==> src/rtl/fdt_tx_scheduler.sv <==
// -----------------------------------------------------------------------------
// fdt_tx_scheduler
//
// Purpose:
//   Decides when a PICC response frame may start on the frame-delay-time (FDT)
//   grid. The block follows the PCD frame (pause -> RX -> end of frame) and
//   waits for the minimum-FDT trigger from the fdt block. At that trigger the
//   response can start immediately, or it can be abandoned if it was restricted
//   to the first slot. Otherwise it is offered in up to MAX_SLOTS additional
//   slots, each SLOT_TICKS carrier ticks long. A new PCD pause while a response
//   is still pending abandons that response.
//
//   The trigger-to-tx_start latency is fixed at one cycle. The fdt block's
//   TIMING_ADJUST value has to absorb this cycle at integration.
//
// Handshake:
//   tx_req is a level. The producer holds it until the scheduler answers with
//   exactly one tx_start or one tx_missed pulse. The two pulses never occur in
//   the same cycle. tx_done ends the TX state, and there is no timeout.
//
// Ports:
//   clk                  i  carrier-derived clock, rising edge
//   rst_n                i  synchronous active-low reset
//   pause_n_synchronised i  PCD pause, low during a pause
//   rx_eoc               i  pulse, valid end of PCD frame
//   rx_error             i  pulse, PCD frame decode error
//   fdt_trigger          i  pulse, minimum FDT point reached
//   tx_req               i  level, response data ready
//   tx_fixed_fdt         i  level, response allowed only in the first FDT slot
//   tx_done              i  pulse, transmitter finished the frame
//   tx_start             o  pulse, start transmission now
//   tx_missed            o  pulse, pending response abandoned
//   busy                 o  high in every state except IDLE
//   slot_num             o  current additional slot index, 0 outside SLOT
//   fsm_state            o  debug view of the FSM state encoding
// -----------------------------------------------------------------------------
module fdt_tx_scheduler #(
   parameter int SLOT_TICKS = 128,
   parameter int MAX_SLOTS  = 16
) (
   input  logic                           clk,
   input  logic                           rst_n,
   input  logic                           pause_n_synchronised,
   input  logic                           rx_eoc,
   input  logic                           rx_error,
   input  logic                           fdt_trigger,
   input  logic                           tx_req,
   input  logic                           tx_fixed_fdt,
   input  logic                           tx_done,
   output logic                           tx_start,
   output logic                           tx_missed,
   output logic                           busy,
   output logic [$clog2(MAX_SLOTS+1)-1:0] slot_num,
   output logic [2:0]                     fsm_state
);

   localparam int TW = (SLOT_TICKS > 1) ? $clog2(SLOT_TICKS) : 1;
   localparam int SW = $clog2(MAX_SLOTS + 1);

   localparam logic [TW-1:0] TICK_LAST = TW'(SLOT_TICKS - 1);
   localparam logic [SW-1:0] SLOT_LAST = SW'(MAX_SLOTS);

   typedef enum logic [2:0] {
      IDLE     = 3'd0,
      RX       = 3'd1,
      WAIT_FDT = 3'd2,
      SLOT     = 3'd3,
      TX       = 3'd4
   } state_t;

   state_t        state_q, state_d;
   logic [TW-1:0] tick_q, tick_d;
   logic [SW-1:0] slot_q, slot_d;
   logic          start_q, start_d;
   logic          missed_q, missed_d;

   always_ff @(posedge clk) begin
      if (!rst_n) begin
         state_q  <= IDLE;
         tick_q   <= '0;
         slot_q   <= '0;
         start_q  <= 1'b0;
         missed_q <= 1'b0;
      end else begin
         state_q  <= state_d;
         tick_q   <= tick_d;
         slot_q   <= slot_d;
         start_q  <= start_d;
         missed_q <= missed_d;
      end
   end

   always_comb begin
      state_d  = state_q;
      tick_d   = tick_q;
      slot_d   = slot_q;
      start_d  = 1'b0;
      missed_d = 1'b0;

      case (state_q)
         IDLE: begin
            if (!pause_n_synchronised) begin
               state_d = RX;
            end
         end

         RX: begin
            // A decode error discards the frame even when end-of-frame
            // arrives in the same cycle.
            if (rx_error) begin
               state_d = IDLE;
            end else if (rx_eoc) begin
               state_d = WAIT_FDT;
            end
         end

         WAIT_FDT: begin
            // A new PCD pause means the PCD has already moved on. Responding
            // at the trigger would then collide with the next PCD frame.
            if (!pause_n_synchronised) begin
               state_d = RX;
            end else if (fdt_trigger) begin
               if (tx_req) begin
                  start_d = 1'b1;
                  state_d = TX;
               end else if (tx_fixed_fdt) begin
                  missed_d = 1'b1;
                  state_d  = IDLE;
               end else begin
                  state_d = SLOT;
                  tick_d  = '0;
                  slot_d  = SW'(1);
               end
            end
         end

         SLOT: begin
            if (!pause_n_synchronised) begin
               missed_d = 1'b1;
               state_d  = RX;
               tick_d   = '0;
               slot_d   = '0;
            end else if (tick_q == TICK_LAST) begin
               // Slot boundary. The registered tx_start lands exactly
               // 1 + k*SLOT_TICKS cycles after the trigger cycle.
               tick_d = '0;
               if (tx_req) begin
                  start_d = 1'b1;
                  state_d = TX;
                  slot_d  = '0;
               end else if (slot_q == SLOT_LAST) begin
                  missed_d = 1'b1;
                  state_d  = IDLE;
                  slot_d   = '0;
               end else begin
                  slot_d = slot_q + SW'(1);
               end
            end else begin
               tick_d = tick_q + TW'(1);
            end
         end

         TX: begin
            if (tx_done) begin
               state_d = IDLE;
            end
         end

         default: begin
            state_d = IDLE;
            tick_d  = '0;
            slot_d  = '0;
         end
      endcase
   end

   assign tx_start  = start_q;
   assign tx_missed = missed_q;
   assign busy      = (state_q != IDLE);
   assign slot_num  = slot_q;
   assign fsm_state = state_q;

endmodule

==> config.mk <==
export PLATFORM = ihp-sg13g2
export DESIGN_NAME = fdt_tx_scheduler
export DESIGN_NICKNAME = d
export VERILOG_FILES = /design/src/rtl/fdt_tx_scheduler.sv
export SDC_FILE = /design/constraint.sdc
export NUM_CORES = 1
export LEC_CHECK = 0
export BUFFER_PORTS_ARGS = -buffer_cell sg13g2_buf_2
export CAP_MARGIN = 20
export CORE_MARGIN = 20
export CORE_UTILIZATION = 50
export DETAILED_ROUTE_END_ITERATION = 10
export GPL_TIMING_DRIVEN = 0
export PLACE_DENSITY = 0.74
export SYNTH_ARGS = -nofsm -noshare
export SYNTH_HDL_FRONTEND = slang
export SYNTH_SLANG_ARGS = --single-unit
==> constraint.sdc <==
create_clock -name clk -period 2.7 [get_ports clk]
set_input_delay 0.54 -clock clk [delete_from_list [all_inputs] [get_ports clk]]
set_output_delay 0.54 -clock clk [all_outputs]
set_load 0.05 [all_outputs]
After elaboration in Yosys (flattened, before gate mapping):

Cells that the tools add are included.

* word-level logic and storage cells: 74
* memories: 0
* memory bits (read-only): 0
* bits of input ports: 9
* bits in writable memories: 0
* register bits after elaboration: 17
* output and inout port bits: 11
* latch bits: 0

* multipliers: 0
* shifts and indexed selects: 0
* div/mod/pow operators: 0
* add/subtract/negate cells: 2
* order comparisons: 0
* reduce and logical (&&, ||, !) cells: 6
* bitwise logic cells: 1
* eq/ne operators: 16
* mux-type cells: 44

Operators by type and width (count)
* $mux W7: 6
* $mux W5: 8
* $mux W3: 11
* $pmux W7 S3: 1
* $pmux W3 S5: 1
* $pmux W5 S3: 1
* $mux W1: 13
* $ne A2 B2 Y1 const B: 6
* $reduce_and A6 Y1: 2
* $ne A3 B3 Y1 const B: 3
* $add A7 B1 Y7 const B: 1
* $eq A7 B7 Y1 const B: 1
* $eq A3 B2 Y1 const B: 2
* $add A5 B1 Y5 const B: 1
* $eq A5 B5 Y1 const B: 1
* $reduce_and A5 Y1: 1
* $ne A4 B4 Y1 const B: 1
* $pmux W1 S2: 2
* $eq A3 B1 Y1 const B: 1
* $eq A3 B3 Y1 const B: 1
* $logic_not A3 Y1: 1
* $reduce_bool A3 Y1: 1
* $reduce_or A3 Y1: 1
* $mux W2: 1
* $not A1 Y1: 1

Longest topological paths before layout:

Gate-level depths: netlist of the first run.

* depth in word-level cells: 6
* gate-level depth with buffers: 6
* gate-level depth less buffers: 5

Least setup slack after synthesis of the first run:

Ideal clock, no wire load.

* path type: input to register
* from: input port tx_req
* to: register slot_q[1], in the netlist slot_num[1]
* library setup time: 0.117 ns
* cell stages on the path: 5
* buffers on the path: 0
* required time: 2.583 ns
* arrival: 1.311 ns
* path slack: 1.272 ns
* path through: nand3b_1 > or3_1 > a221oi_1 > and4_1 > a21o_1

* cells in the longest elaborated chain, start to end: 4
* elaborated cells between the ends (all ways): 6
* classes of those cells: eq/ne (1); mux (4); reduce/logical (1)

Ends and longest elaborated chain
* start, declared: line 47 `input logic tx_req,`
* $mux W5: line 147 `if (tx_req) begin`
* $mux W5: line 143 `end else if (tick_q == TICK_LAST) begin`
* $mux W5: line 138 `if (!pause_n_synchronised) begin`
* $pmux W5 S3: line 100 `case (state_q)`
* end signal, assigned: line 87 `slot_q <= slot_d;`
* end, declared: line 73 `logic [SW-1:0] slot_q, slot_d;`

Several ways; a longest one is shown, not always the timed one. The select of a mux whose other input is x is not followed.
A chain may end at the register's enable or synchronous reset.

Final worst setup path of the first run:

* from: register tick_q[1]
* to: register slot_q[1], in the netlist slot_num[1]

* cells in the longest elaborated chain, start to end: 3

Ends and longest elaborated chain
* start, declared: line 72 `logic [TW-1:0] tick_q, tick_d;`
* start signal, assigned: line 86 `tick_q <= tick_d;`
* $eq A7 B7 Y1: line 143
* $ne A3 B3 Y1 (no line)
* $reduce_and A6 Y1 (no line)

Every way passes these cells.

==> impl_metrics.ini, run 1 <==
[detailed_routing]
avgViaCountPerCell = 6.01
initialDrtViolationCount = 74
ant_nets = 0
total_wire_length_after_detailed_routing_mm = 3.69
drc = 0
routed-via-count = 1094
wire_per_inst_um = 20.3
drt-pass1-iter-count = 4

[yosys]
mappedNetlistArea_um2 = 1930
synthFlopType = sg13g2_dfrbpq_1
ys_top_cells_by_count = sg13g2_dfrbpq_1, sg13g2_a21oi_1, sg13g2_nor2_1
synthesis.instances = 135
yosysTopAreaCell = sg13g2_dfrbpq_1
synth-seq-cells = 17
ys_warn_count = 1
yosys.cell_types.count = 25
yosys-top-cells-area = sg13g2_dfrbpq_1, sg13g2_a21oi_1, sg13g2_nor2_1
synth_sequential_area_ratio_pct = 43.2
post-synth-top-area-fraction_pct = 43.2
synth.most_common_cell = sg13g2_dfrbpq_1
synthesis.area_per_instance_um2 = 14.3

[cts]
cts.sink_count = 17
postCtsSetupBuffers = 0
tritoncts.num_buffers = 5
cts_hold_repair.buffers = 0
clock_network_latency_to_the_later_pin_of_the_worst_skew_pair_ns = 0.21
cts_root_buffer = sg13g2_buf_2
cts_resized = 0
clock_tree.buffer_depth = 2
ctsHtreeMaxLevel = 2
clk_pin_slew_worst_paths_ns = 0.06
tritoncts_clock_tree = done

[timing]
timing.final.crit_period_ns = 1.51
max_clock_freq_ghz = 0.663
fanout_violations = 0
timing.clock.skew_ns = 0.0140
tns_ns = 0
period_share_pct = 55.8
slew_headroom_pct = 87.9
setup_ws_ns = 1.19
timing_hold_violations_final = 0
worst_pin_slew_ns = 0.302
drv_slew = 0
setup_repair_after_global_routing_missed_its_margin = no
setup-violations-final = 0

[setup_path]
path_buf_inv = 0
critPathTopFamily = simple AND/OR/NAND/NOR gates
setup.worst_path.class = reg -> reg
critical_path_s_largest_stage_delay_ns = 0.35
worst-path-max-fanout = 6
critical_path.startpoint_type = flip-flop
crit_path_cell_trace = and4_2 > nand4_1 > a221oi_1 > and4_1 > a21o_1
slowest_cell_on_the_critical_path = sg13g2_a221oi_1
required_ns = 2.79
critical_path.endpoint_type = flip-flop
cp.arrival_ns = 1.60

[floorplan]
chipWidth_um = 102
top_level_i_o_count = 20
taps = 0
floorplan.die.height_um = 102
floorplan.initialDensity_pct = 54.9
die-area_um2 = 10400
core_region_area_um2 = 3510
rows = 15

[placed_design]
pre_cts_slack_ns = 1.05
globalplace.congestion = 0.480
buffer_ports.inserted = 19
place_hpwl_mm = 2.77

[global_route]
grt_first_pass_wirelength_mm = 6.02
grt_max_degree = 9
antenna_found_initial = 0
globalRoute.totalOverflow = 0
grt_use_total_pct = 5.26
vias_in_the_first_global_route = 1073

[status]
run_status = completed

[finish]
fin_nets = 190
layout.filler_cells = 185
antennaDiodeCount = 0
drive_above_1_share_pct = 14.3
layout_area_growth_over_synthesis_pct = 19.7

[power_and_ir_drop]
power.share.switching_pct = 23.3
power.switching_uw = 128
power_frac_clock_pct = 19.2
seq_power_share_pct = 64.6
leakage_power_total_nw = 83.9
ir_worst_vdd_v = 0.00143
cellInternalPower_uw = 420
power.density_nw_per_um2 = 238
comb_power_share_pct = 16.2

[min_path]
type_of_the_tightest_min_delay_check = reg -> reg

[job]
cap_viol_max_count = 0
==> sequential cells by signal (all words and copies together), names as in the netlist <==
signal,flops
tx_missed,1
tx_start,1
tick_q,7
slot_num,5
fsm_state,3
==> final cells by class <==
type / count / area [um2] / area share [%]
tie cells: 17 / 123 / 5.35
repair buffers: 23 / 201 / 8.73
plain buffers: 4 / 29.0 / 1.26
clock buffers: 5 / 45.4 / 1.97
flip-flops and latches: 17 / 833 / 36.1
multi-input cells: 103 / 1010 / 43.6
inverters: 10 / 54.4 / 2.36
clock inverters: 3 / 16.3 / 0.708
==> cells in the final DEF (no fill, tap or decap) <==
| cell type | instances |
|---|---|
| sg13g2_tiehi | 17 |
| sg13g2_buf_2 | 24 |
| sg13g2_a21oi_1 | 16 |
| sg13g2_a221oi_1 | 2 |
| sg13g2_or2_1 | 1 |
| sg13g2_nand2b_1 | 6 |
| sg13g2_nand4_1 | 6 |
| sg13g2_and4_2 | 1 |
| sg13g2_inv_1 | 13 |
| sg13g2_dfrbpq_1 | 17 |
| sg13g2_buf_1 | 8 |
| sg13g2_a22oi_1 | 5 |
| sg13g2_a21o_1 | 4 |
| sg13g2_nor2b_2 | 1 |
| sg13g2_nor2_1 | 15 |
| sg13g2_and2_1 | 4 |
| sg13g2_mux2_1 | 3 |
| sg13g2_and4_1 | 1 |
| sg13g2_nor2b_1 | 3 |
| sg13g2_nor4_1 | 2 |
| sg13g2_nand3b_1 | 4 |
| sg13g2_nand2_1 | 7 |
| sg13g2_nand3_1 | 4 |
| sg13g2_o21ai_1 | 12 |
| sg13g2_or3_1 | 1 |
| sg13g2_nor3_1 | 5 |
==> kinds of logic (layout without fill, tap and decap cells) <==
logic type | Yosys count | count (layout) | synth area share [%]
flip-flops | 17 | 17 | 43.2
multiplexers | 3 | 3 | 2.82
AO/OA/AOI/OAI | 39 | 39 | 20.1
buffers and inverters | 14 | 45 | 4.33
AND/OR/NAND/NOR | 61 | 61 | 29.2
other | 1 | 17 | 0.376
==> power groups by stage <==
| stage | Clock, mW | Sequential [mW] | Combinational, mW |
|---|---|---|---|
| after floorplan | 0 | 0.369 | 0.0532 |
| after global placement | 0 | 0.360 | 0.0861 |
| after detailed placement | 0 | 0.360 | 0.0882 |
| after CTS | 0.107 | 0.354 | 0.0886 |
| after global routing | 0.118 | 0.354 | 0.0969 |
| final | 0.105 | 0.354 | 0.0888 |
==> through the flow <==
stage | util (%) | instance area (um2) | hold slack (ns) | total power, mW | instances
2_1_floorplan | - | 2040 | 0.274 | 0.422 | 151
3_3_place_gp | 63.2 | 2220 | 0.296 | 0.446 | 170
3_5_place_dp | 64.0 | 2250 | 0.294 | 0.448 | 174
4_1_cts | 65.7 | 2310 | 0.311 | 0.549 | 182
5_1_grt | 65.7 | 2310 | 0.343 | 0.570 | 182
6_report | 65.7 | 2310 | 0.312 | 0.548 | 182
==> final timing paths <==
| check | from | slack [ns] | cells after the start | end |
|---|---|---|---|---|
| worst min register to register | tick_q[3]$_SDFFE_PN0P_ | 0.31 | 1 | tick_q[3]$_SDFFE_PN0P_ |
| worst max register to register | tick_q[1]$_SDFFE_PN0P_ | 1.19 | 5 | slot_num[1]$_SDFFE_PN0P_ |
| worst max-delay path | tick_q[1]$_SDFFE_PN0P_ | 1.19 | 5 | slot_num[1]$_SDFFE_PN0P_ |
| worst min-delay path | tick_q[3]$_SDFFE_PN0P_ | 0.31 | 1 | tick_q[3]$_SDFFE_PN0P_ |
==> routing by layer <==
layer,wire length [um],up-vias,global-route usage [%],share of wire (%)
Metal5,0,-,0,0
Metal4,174,0,0.414,4.7
Metal3,1620,37,8.48,44
Metal2,1900,486,12.7,51
Metal1,-,571,-,-
(Power assumes the default switching activity.)
==> run 2: changes to the inputs <==
--- a/config.mk
+++ b/config.mk
@@ -5,6 +5,7 @@
 export SDC_FILE = /design/constraint.sdc
 export NUM_CORES = 1
 export LEC_CHECK = 0
+export ABC_AREA = 1
 export BUFFER_PORTS_ARGS = -buffer_cell sg13g2_buf_2
 export CAP_MARGIN = 20
 export CORE_MARGIN = 20
==> constraint.sdc (replaced) <==
create_clock -name clk -period 1.4 [get_ports clk]
set_input_delay 0.28 -clock clk [delete_from_list [all_inputs] [get_ports clk]]
set_output_delay 0.28 -clock clk [all_outputs]
set_load 0.05 [all_outputs]
==> run 2 against run 1 <==
Effect of this change: design area up 2.1%; flip-flop and latch count unchanged; routed wire length up 1.0%; sequential share of layout area down 0.75 points; global-route usage about the same; clock-buffer cell count unchanged; sequential power up 120%; critical path type unchanged; hold slack worse by 0.054 ns; area after synthesis up 2.3%.
==> impl_metrics.ini, run 2 <==
[status]
run_status = completed

[finish]
layout.filler_cells = 187
fin_area_um2 = 2360
regMostFlops = tick_q
antennaDiodeCount = 0
drive_above_1_share_pct = 19.3
largest_register_ffs = 7
layout_area_growth_over_synthesis_pct = 19.5
fin_nets = 205
commonest_cells_after_routing_fill_and_taps_aside = sg13g2_nand2_1, sg13g2_buf_2
final_common_cell = sg13g2_nand2_1

[timing]
fanout_violations = 0
drv_slew = 0
timing.final.crit_period_ns = 1.32
slew_headroom_pct = 87.2
worst_pin_slew_ns = 0.321
period_share_pct = 94.1
max_clock_freq_ghz = 0.759
timing_hold_violations_final = 0
fin_worst_hold_slack_ns = 0.258
setup-violations-final = 0
timing.clock.skew_ns = 0.0115

[power_and_ir_drop]
seq_power_share_pct = 48.4
cellInternalPower_mw = 1.04
power.share.switching_pct = 36.8
power_frac_clock_pct = 11.8
comb_power_share_pct = 39.8
power.density_nw_per_um2 = 695
power.switching_uw = 603
ir_worst_vdd_v = 0.0105
leakage_power_total_nw = 83.0

[yosys]
synthesis.area_per_instance_um2 = 13.2
yosysTopAreaCell = sg13g2_dfrbpq_1
synthFlopType = sg13g2_dfrbpq_1
yosys.cell_types.count = 23
synth-seq-cells = 17
ys_warn_count = 1
synthesis.instances = 149
post-synth-top-area-fraction_pct = 42.2
mappedNetlistArea_um2 = 1970
synth_sequential_area_ratio_pct = 42.2
yosys-top-cells-area = sg13g2_dfrbpq_1, sg13g2_nand2_1, sg13g2_a21oi_1
ys_top_cells_by_count = sg13g2_nand2_1, sg13g2_a21oi_1, sg13g2_dfrbpq_1
synth.most_common_cell = sg13g2_nand2_1

[job]
cap_viol_max_count = 0

[cts]
clk_pin_slew_worst_paths_ns = 0.06
tritoncts.num_buffers = 5
cts_root_buffer = sg13g2_buf_2
cts_resized = 0
cts_hold_repair.buffers = 0
tritoncts_clock_tree = done
clock_network_latency_to_the_later_pin_of_the_worst_skew_pair_ns = 0.20
ctsHtreeMaxLevel = 2
cts.sink_count = 17
clock_tree.buffer_depth = 2
postCtsSetupBuffers = 0

[detailed_routing]
wire_per_inst_um = 18.9
routed-via-count = 1084
drt-pass1-iter-count = 4
drc = 0
ant_nets = 0
initialDrtViolationCount = 62
total_wire_length_after_detailed_routing_mm = 3.73
avgViaCountPerCell = 5.50

[placed_design]
globalplace.congestion = 0.489
buffer_ports.inserted = 18
postPlaceCellArea_um2 = 2270
place_hpwl_mm = 2.95

[global_route]
grt_use_total_pct = 5.28
antenna_found_initial = 0
grt_max_degree = 9
grt_first_pass_wirelength_mm = 6.17
globalRoute.totalOverflow = 0
vias_in_the_first_global_route = 1064

[min_path]
type_of_the_tightest_min_delay_check = in -> reg

[floorplan]
chipWidth_um = 103
core_region_area_um2 = 3540
taps = 0
rows = 15
floorplan.initialDensity_pct = 55.7
top_level_i_o_count = 20
floorplan.die.height_um = 103
die-area_um2 = 10600

[setup_path]
required_ns = 1.48
critical_path.endpoint_type = flip-flop
setup.worst_path.class = reg -> reg
critical_path.startpoint_type = flip-flop
worst-path-max-fanout = 8
cp.arrival_ns = 1.40
run 2: cell count changes after synthesis, sizes merged, moves of 4 or more:
cell / previous run / this run
nand2: 7 / 31
nand3: 4 / 14
inv: 10 / 18
o21ai: 12 / 5
nor2b: 4 / 10
a21o: 4 / 0
and2: 4 / 0
nand4: 6 / 2
run 2: worst max-delay path: stages, from the launching register on:
cell,delay [ns]
sg13g2_dfrbpq_1,0.21
sg13g2_nand2_2,0.09
sg13g2_nor3_2,0.15
sg13g2_nand4_1,0.19
sg13g2_nand2_2,0.07
sg13g2_buf_1,0.18
sg13g2_nand2_2,0.16
sg13g2_a21oi_1,0.11
sg13g2_nor2_1,0.06
run 2: metal layers:
metal	global-route usage, %	part of all wire [%]	routed length, um	up-vias
Metal5	0	0	0	-
Metal4	0	3.7	138	0
Metal1	-	-	-	580
Metal2	14.8	57	2130	477
Metal3	7.32	39	1460	27
run 2: path summary, 6_finish.rpt:
kind,startpoint,to,slack [ns],depth (start not counted)
worst min-delay path,rst_n,tick_q[6]$_SDFFE_PN0P_,0.26,3
worst max-delay path,tick_q[0]$_SDFFE_PN0P_,slot_num[1]$_SDFFE_PN0P_,0.08,8
worst max register to register,tick_q[0]$_SDFFE_PN0P_,slot_num[1]$_SDFFE_PN0P_,0.08,8
worst min register to register,tick_q[3]$_SDFFE_PN0P_,tick_q[3]$_SDFFE_PN0P_,0.31,2
run 2: cells by family after synthesis:
family,share of synthesized area (%)
buffers and inverters,6.44
AOI/OAI and AO/OA,11.2
and+or+nand+nor,38.3
other,0.368
DFF,42.2
xor gates and xnor gates,1.47
run 2: cell type report:
cell class                 instances  area, um2  share of cell area (%)
timing repair buffer              24        207                    8.78
sequential                        17        833                    35.3
clock inverter                     3       16.3                   0.693
inverter                          18        112                    4.77
multi-input combinational        112       1010                    42.6
buffer                             1       14.5                   0.616
clock buffer                       5       45.4                    1.92
tie                               17        123                    5.23
run 2: power groups by stage:
stage          clock network (mW)  registers (mW)  logic (mW)
5_1_grt                     0.216           0.798       0.717
2_1_floorplan                   0           0.884       0.396
4_1_cts                     0.200           0.791       0.641
3_3_place_gp                    0           0.800       0.632
3_5_place_dp                    0           0.803       0.634
6_report                    0.194           0.793       0.652
run 2: stage by stage:
stage	instances	setup TNS, ns	setup WS (ns)	utilization (%)	power, mW
floorplan	165	0	0.123	-	1.28
global placement	183	0	0.0792	63.6	1.43
detailed placement	185	0	0.0752	64.1	1.44
CTS	193	0	0.0777	65.8	1.63
global route	197	-0.00226	-0.00226	66.6	1.73
finish	197	0	0.0827	66.6	1.64
==> run 3: changes to the inputs <==
==> constraint.sdc (replaced) <==
create_clock -name clk -period 1.4 [get_ports clk]
set_input_delay 0.28 -clock clk [delete_from_list [all_inputs] [get_ports clk]]
set_output_delay 0.28 -clock clk [all_outputs]
set_load 0.1 [all_outputs]
==> run 3 against run 2 <==
Effect of this change: worst setup slack better by 0.034 ns; design area is 0.46% higher; largest power group is now combinational cells; flip-flop and latch count stayed put; clock skew is 0.0027 ns lower.
==> impl_metrics.ini, run 3 (synthesis gave the netlist of run 2 again) <==
[setup_path]
crit-reg2reg-launch = tick_q[0]$_SDFFE_PN0P_
rr_endpoint = slot_num[4]$_SDFFE_PN0P_
worst-path-max-fanout = 8
cp.arrival_ns = 1.35
crit_path_frequent_cell = sg13g2_nand2_2
slowest_cell_on_the_critical_path = sg13g2_dfrbpq_1
critical_path.startpoint_type = flip-flop
setup.worst_path.class = reg -> reg
r2r.worst_path.cells = 9
critical_path.endpoint_type = flip-flop
crit_path_cell_trace = nand2_2 > nor3_2 > nand4_1 > nand2_2 > buf_2 > nand2_2 > buf_1 > nand2_1 > a21oi_1
required_ns = 1.47
critical_path_s_largest_stage_delay_ns = 0.21
worst_reg2reg_setup_slack_ns = 0.12

[cts]
clock_network_latency_to_the_later_pin_of_the_worst_skew_pair_ns = 0.19
tritoncts_clock_tree = done
tritoncts.num_buffers = 5
ctsHtreeMaxLevel = 2
cts.sink_count = 17
cts_root_buffer = sg13g2_buf_2
clk_pin_slew_worst_paths_ns = 0.05
clock_tree.buffer_depth = 2

[timing]
max_clock_freq_ghz = 0.779
slew_headroom_pct = 88.1
period_share_pct = 91.6
worst_pin_slew_ns = 0.298
timing_hold_violations_final = 0
setup-violations-final = 0
fanout_violations = 0
timing.clock.skew_ns = 0.00872
tns_ns = 0
setup_repair_after_global_routing_missed_its_margin = no
timing.final.crit_period_ns = 1.28
drv_slew = 0

[finish]
regMostFlops = tick_q
layout.filler_cells = 199
commonest_cells_after_routing_fill_and_taps_aside = sg13g2_nand2_1, sg13g2_buf_2, sg13g2_inv_1, sg13g2_a21oi_1, sg13g2_tiehi
antennaDiodeCount = 0
layout_area_growth_over_synthesis_pct = 20.1
drive_above_1_share_pct = 21.8
regArea_um2 = 838
fin_nets = 205
multi_input_area_um2 = 1010
final_common_cell = sg13g2_nand2_1
final_cell_count_no_fill = 197
layout.core_utilization_pct = 66.9
largest_register_ffs = 7

[global_route]
vias_in_the_first_global_route = 1080
globalRoute.totalOverflow = 0
antenna_found_initial = 0
grt_first_pass_wirelength_mm = 6.10
grt_max_degree = 9
grt_use_total_pct = 5.13

[job]
cap_viol_max_count = 0

[floorplan]
taps = 0
floorplan.die.height_um = 103
floorplan.initialDensity_pct = 55.7
top_level_i_o_count = 20
core_region_area_um2 = 3540
chipWidth_um = 103
die-area_um2 = 10600
rows = 15

[min_path]
type_of_the_tightest_min_delay_check = in -> reg
hold_depth = 3
min_from = rst_n
hold_end = slot_num[1]$_SDFFE_PN0P_

[detailed_routing]
avgViaCountPerCell = 5.36
initialDrtViolationCount = 73
ant_nets = 0
wire_per_inst_um = 18.2
total_wire_length_after_detailed_routing_mm = 3.59
routed-via-count = 1055
drt-pass1-iter-count = 4
drc = 0

[placed_design]
buffer_ports.inserted = 18
place_hpwl_mm = 2.77
globalplace.congestion = 0.505
cell_count_after_placement = 185

[power_and_ir_drop]
ir_worst_vdd_v = 0.0133
leakage_power_total_nw = 80.6
finalPower_mw = 1.79
power.density_nw_per_um2 = 755

[status]
run_status = completed
## run 3: cell count changes in the layout (fill, tap and decap cells not counted)
cell / before / now
sg13g2_dfrbpq_1: 17 / 14
sg13g2_dfrbpq_2: 0 / 3
sg13g2_buf_1: 6 / 5
sg13g2_buf_2: 23 / 24
sg13g2_nand2_1: 27 / 26
sg13g2_nand2_2: 4 / 5
## run 3: worst max-delay path: cells and delay by family (launching register included)
kind / cells / cell delay, ns
DFF: 1 / 0.21
buffers and inverters: 2 / 0.24
AOI/OAI and AO/OA: 1 / 0.06
and+or+nand+nor: 6 / 0.65
## run 3: worst max path at each step
stage / slack (ns) / start / end / cells after the start
detailed placement: 0.09 / pause_n_synchronised / tick_q[1]$_SDFFE_PN0P_ / 9
floorplan: 0.1 / fsm_state[1]$_SDFFE_PN0P_ / fsm_state[0]$_SDFFE_PN0P_ / 8
global placement: 0.08 / pause_n_synchronised / slot_num[1]$_SDFFE_PN0P_ / 8
CTS: 0.09 / tick_q[0]$_SDFFE_PN0P_ / slot_num[1]$_SDFFE_PN0P_ / 8
global route: 0.04 / tick_q[0]$_SDFFE_PN0P_ / slot_num[4]$_SDFFE_PN0P_ / 9
finish: 0.12 / tick_q[0]$_SDFFE_PN0P_ / slot_num[4]$_SDFFE_PN0P_ / 9
## run 3: timing repair
item / 4_1_cts / 5_1_grt
setup buffers: 0 / 4
endpoints found under the setup margin: 0 / 7
hold buffers: 0 / 0
resized for setup: 0 / 1
## run 3: cell type report
| type | instances | area share [%] |
|---|---|---|
| inverter | 18 | 4.75 |
| multi-input combinational | 112 | 42.6 |
| clock buffer | 5 | 1.92 |
| timing repair buffer | 24 | 8.81 |
| sequential | 17 | 35.4 |
| buffer | 1 | 0.613 |
| tie | 17 | 5.21 |
| clock inverter | 3 | 0.690 |
## run 3: report_power, final
part | switching, mW | total, mW | internal, mW
clock | 0.113 | 0.190 | 0.0774
combinational | 0.572 | 0.800 | 0.228
sequential | 0.0530 | 0.798 | 0.745
## run 3: per-layer routing
layer | part of all wire (%) | up-vias | wire length, um | GRT usage (%)
Metal5 | 0 | - | 0 | 0
Metal4 | 3.1 | 0 | 113 | 0.183
Metal3 | 41 | 22 | 1480 | 7.39
Metal2 | 56 | 454 | 2000 | 13.9
Metal1 | - | 579 | - | -
## run 3: metrics by stage
step | hold WS (ns) | area, um2 | setup WS [ns]
after floorplan | 0.276 | 2100 | 0.0995
after global placement | 0.288 | 2260 | 0.0783
after detailed placement | 0.300 | 2280 | 0.0854
after CTS | 0.261 | 2340 | 0.0881
after global routing | 0.258 | 2370 | 0.0352
final | 0.267 | 2370 | 0.117
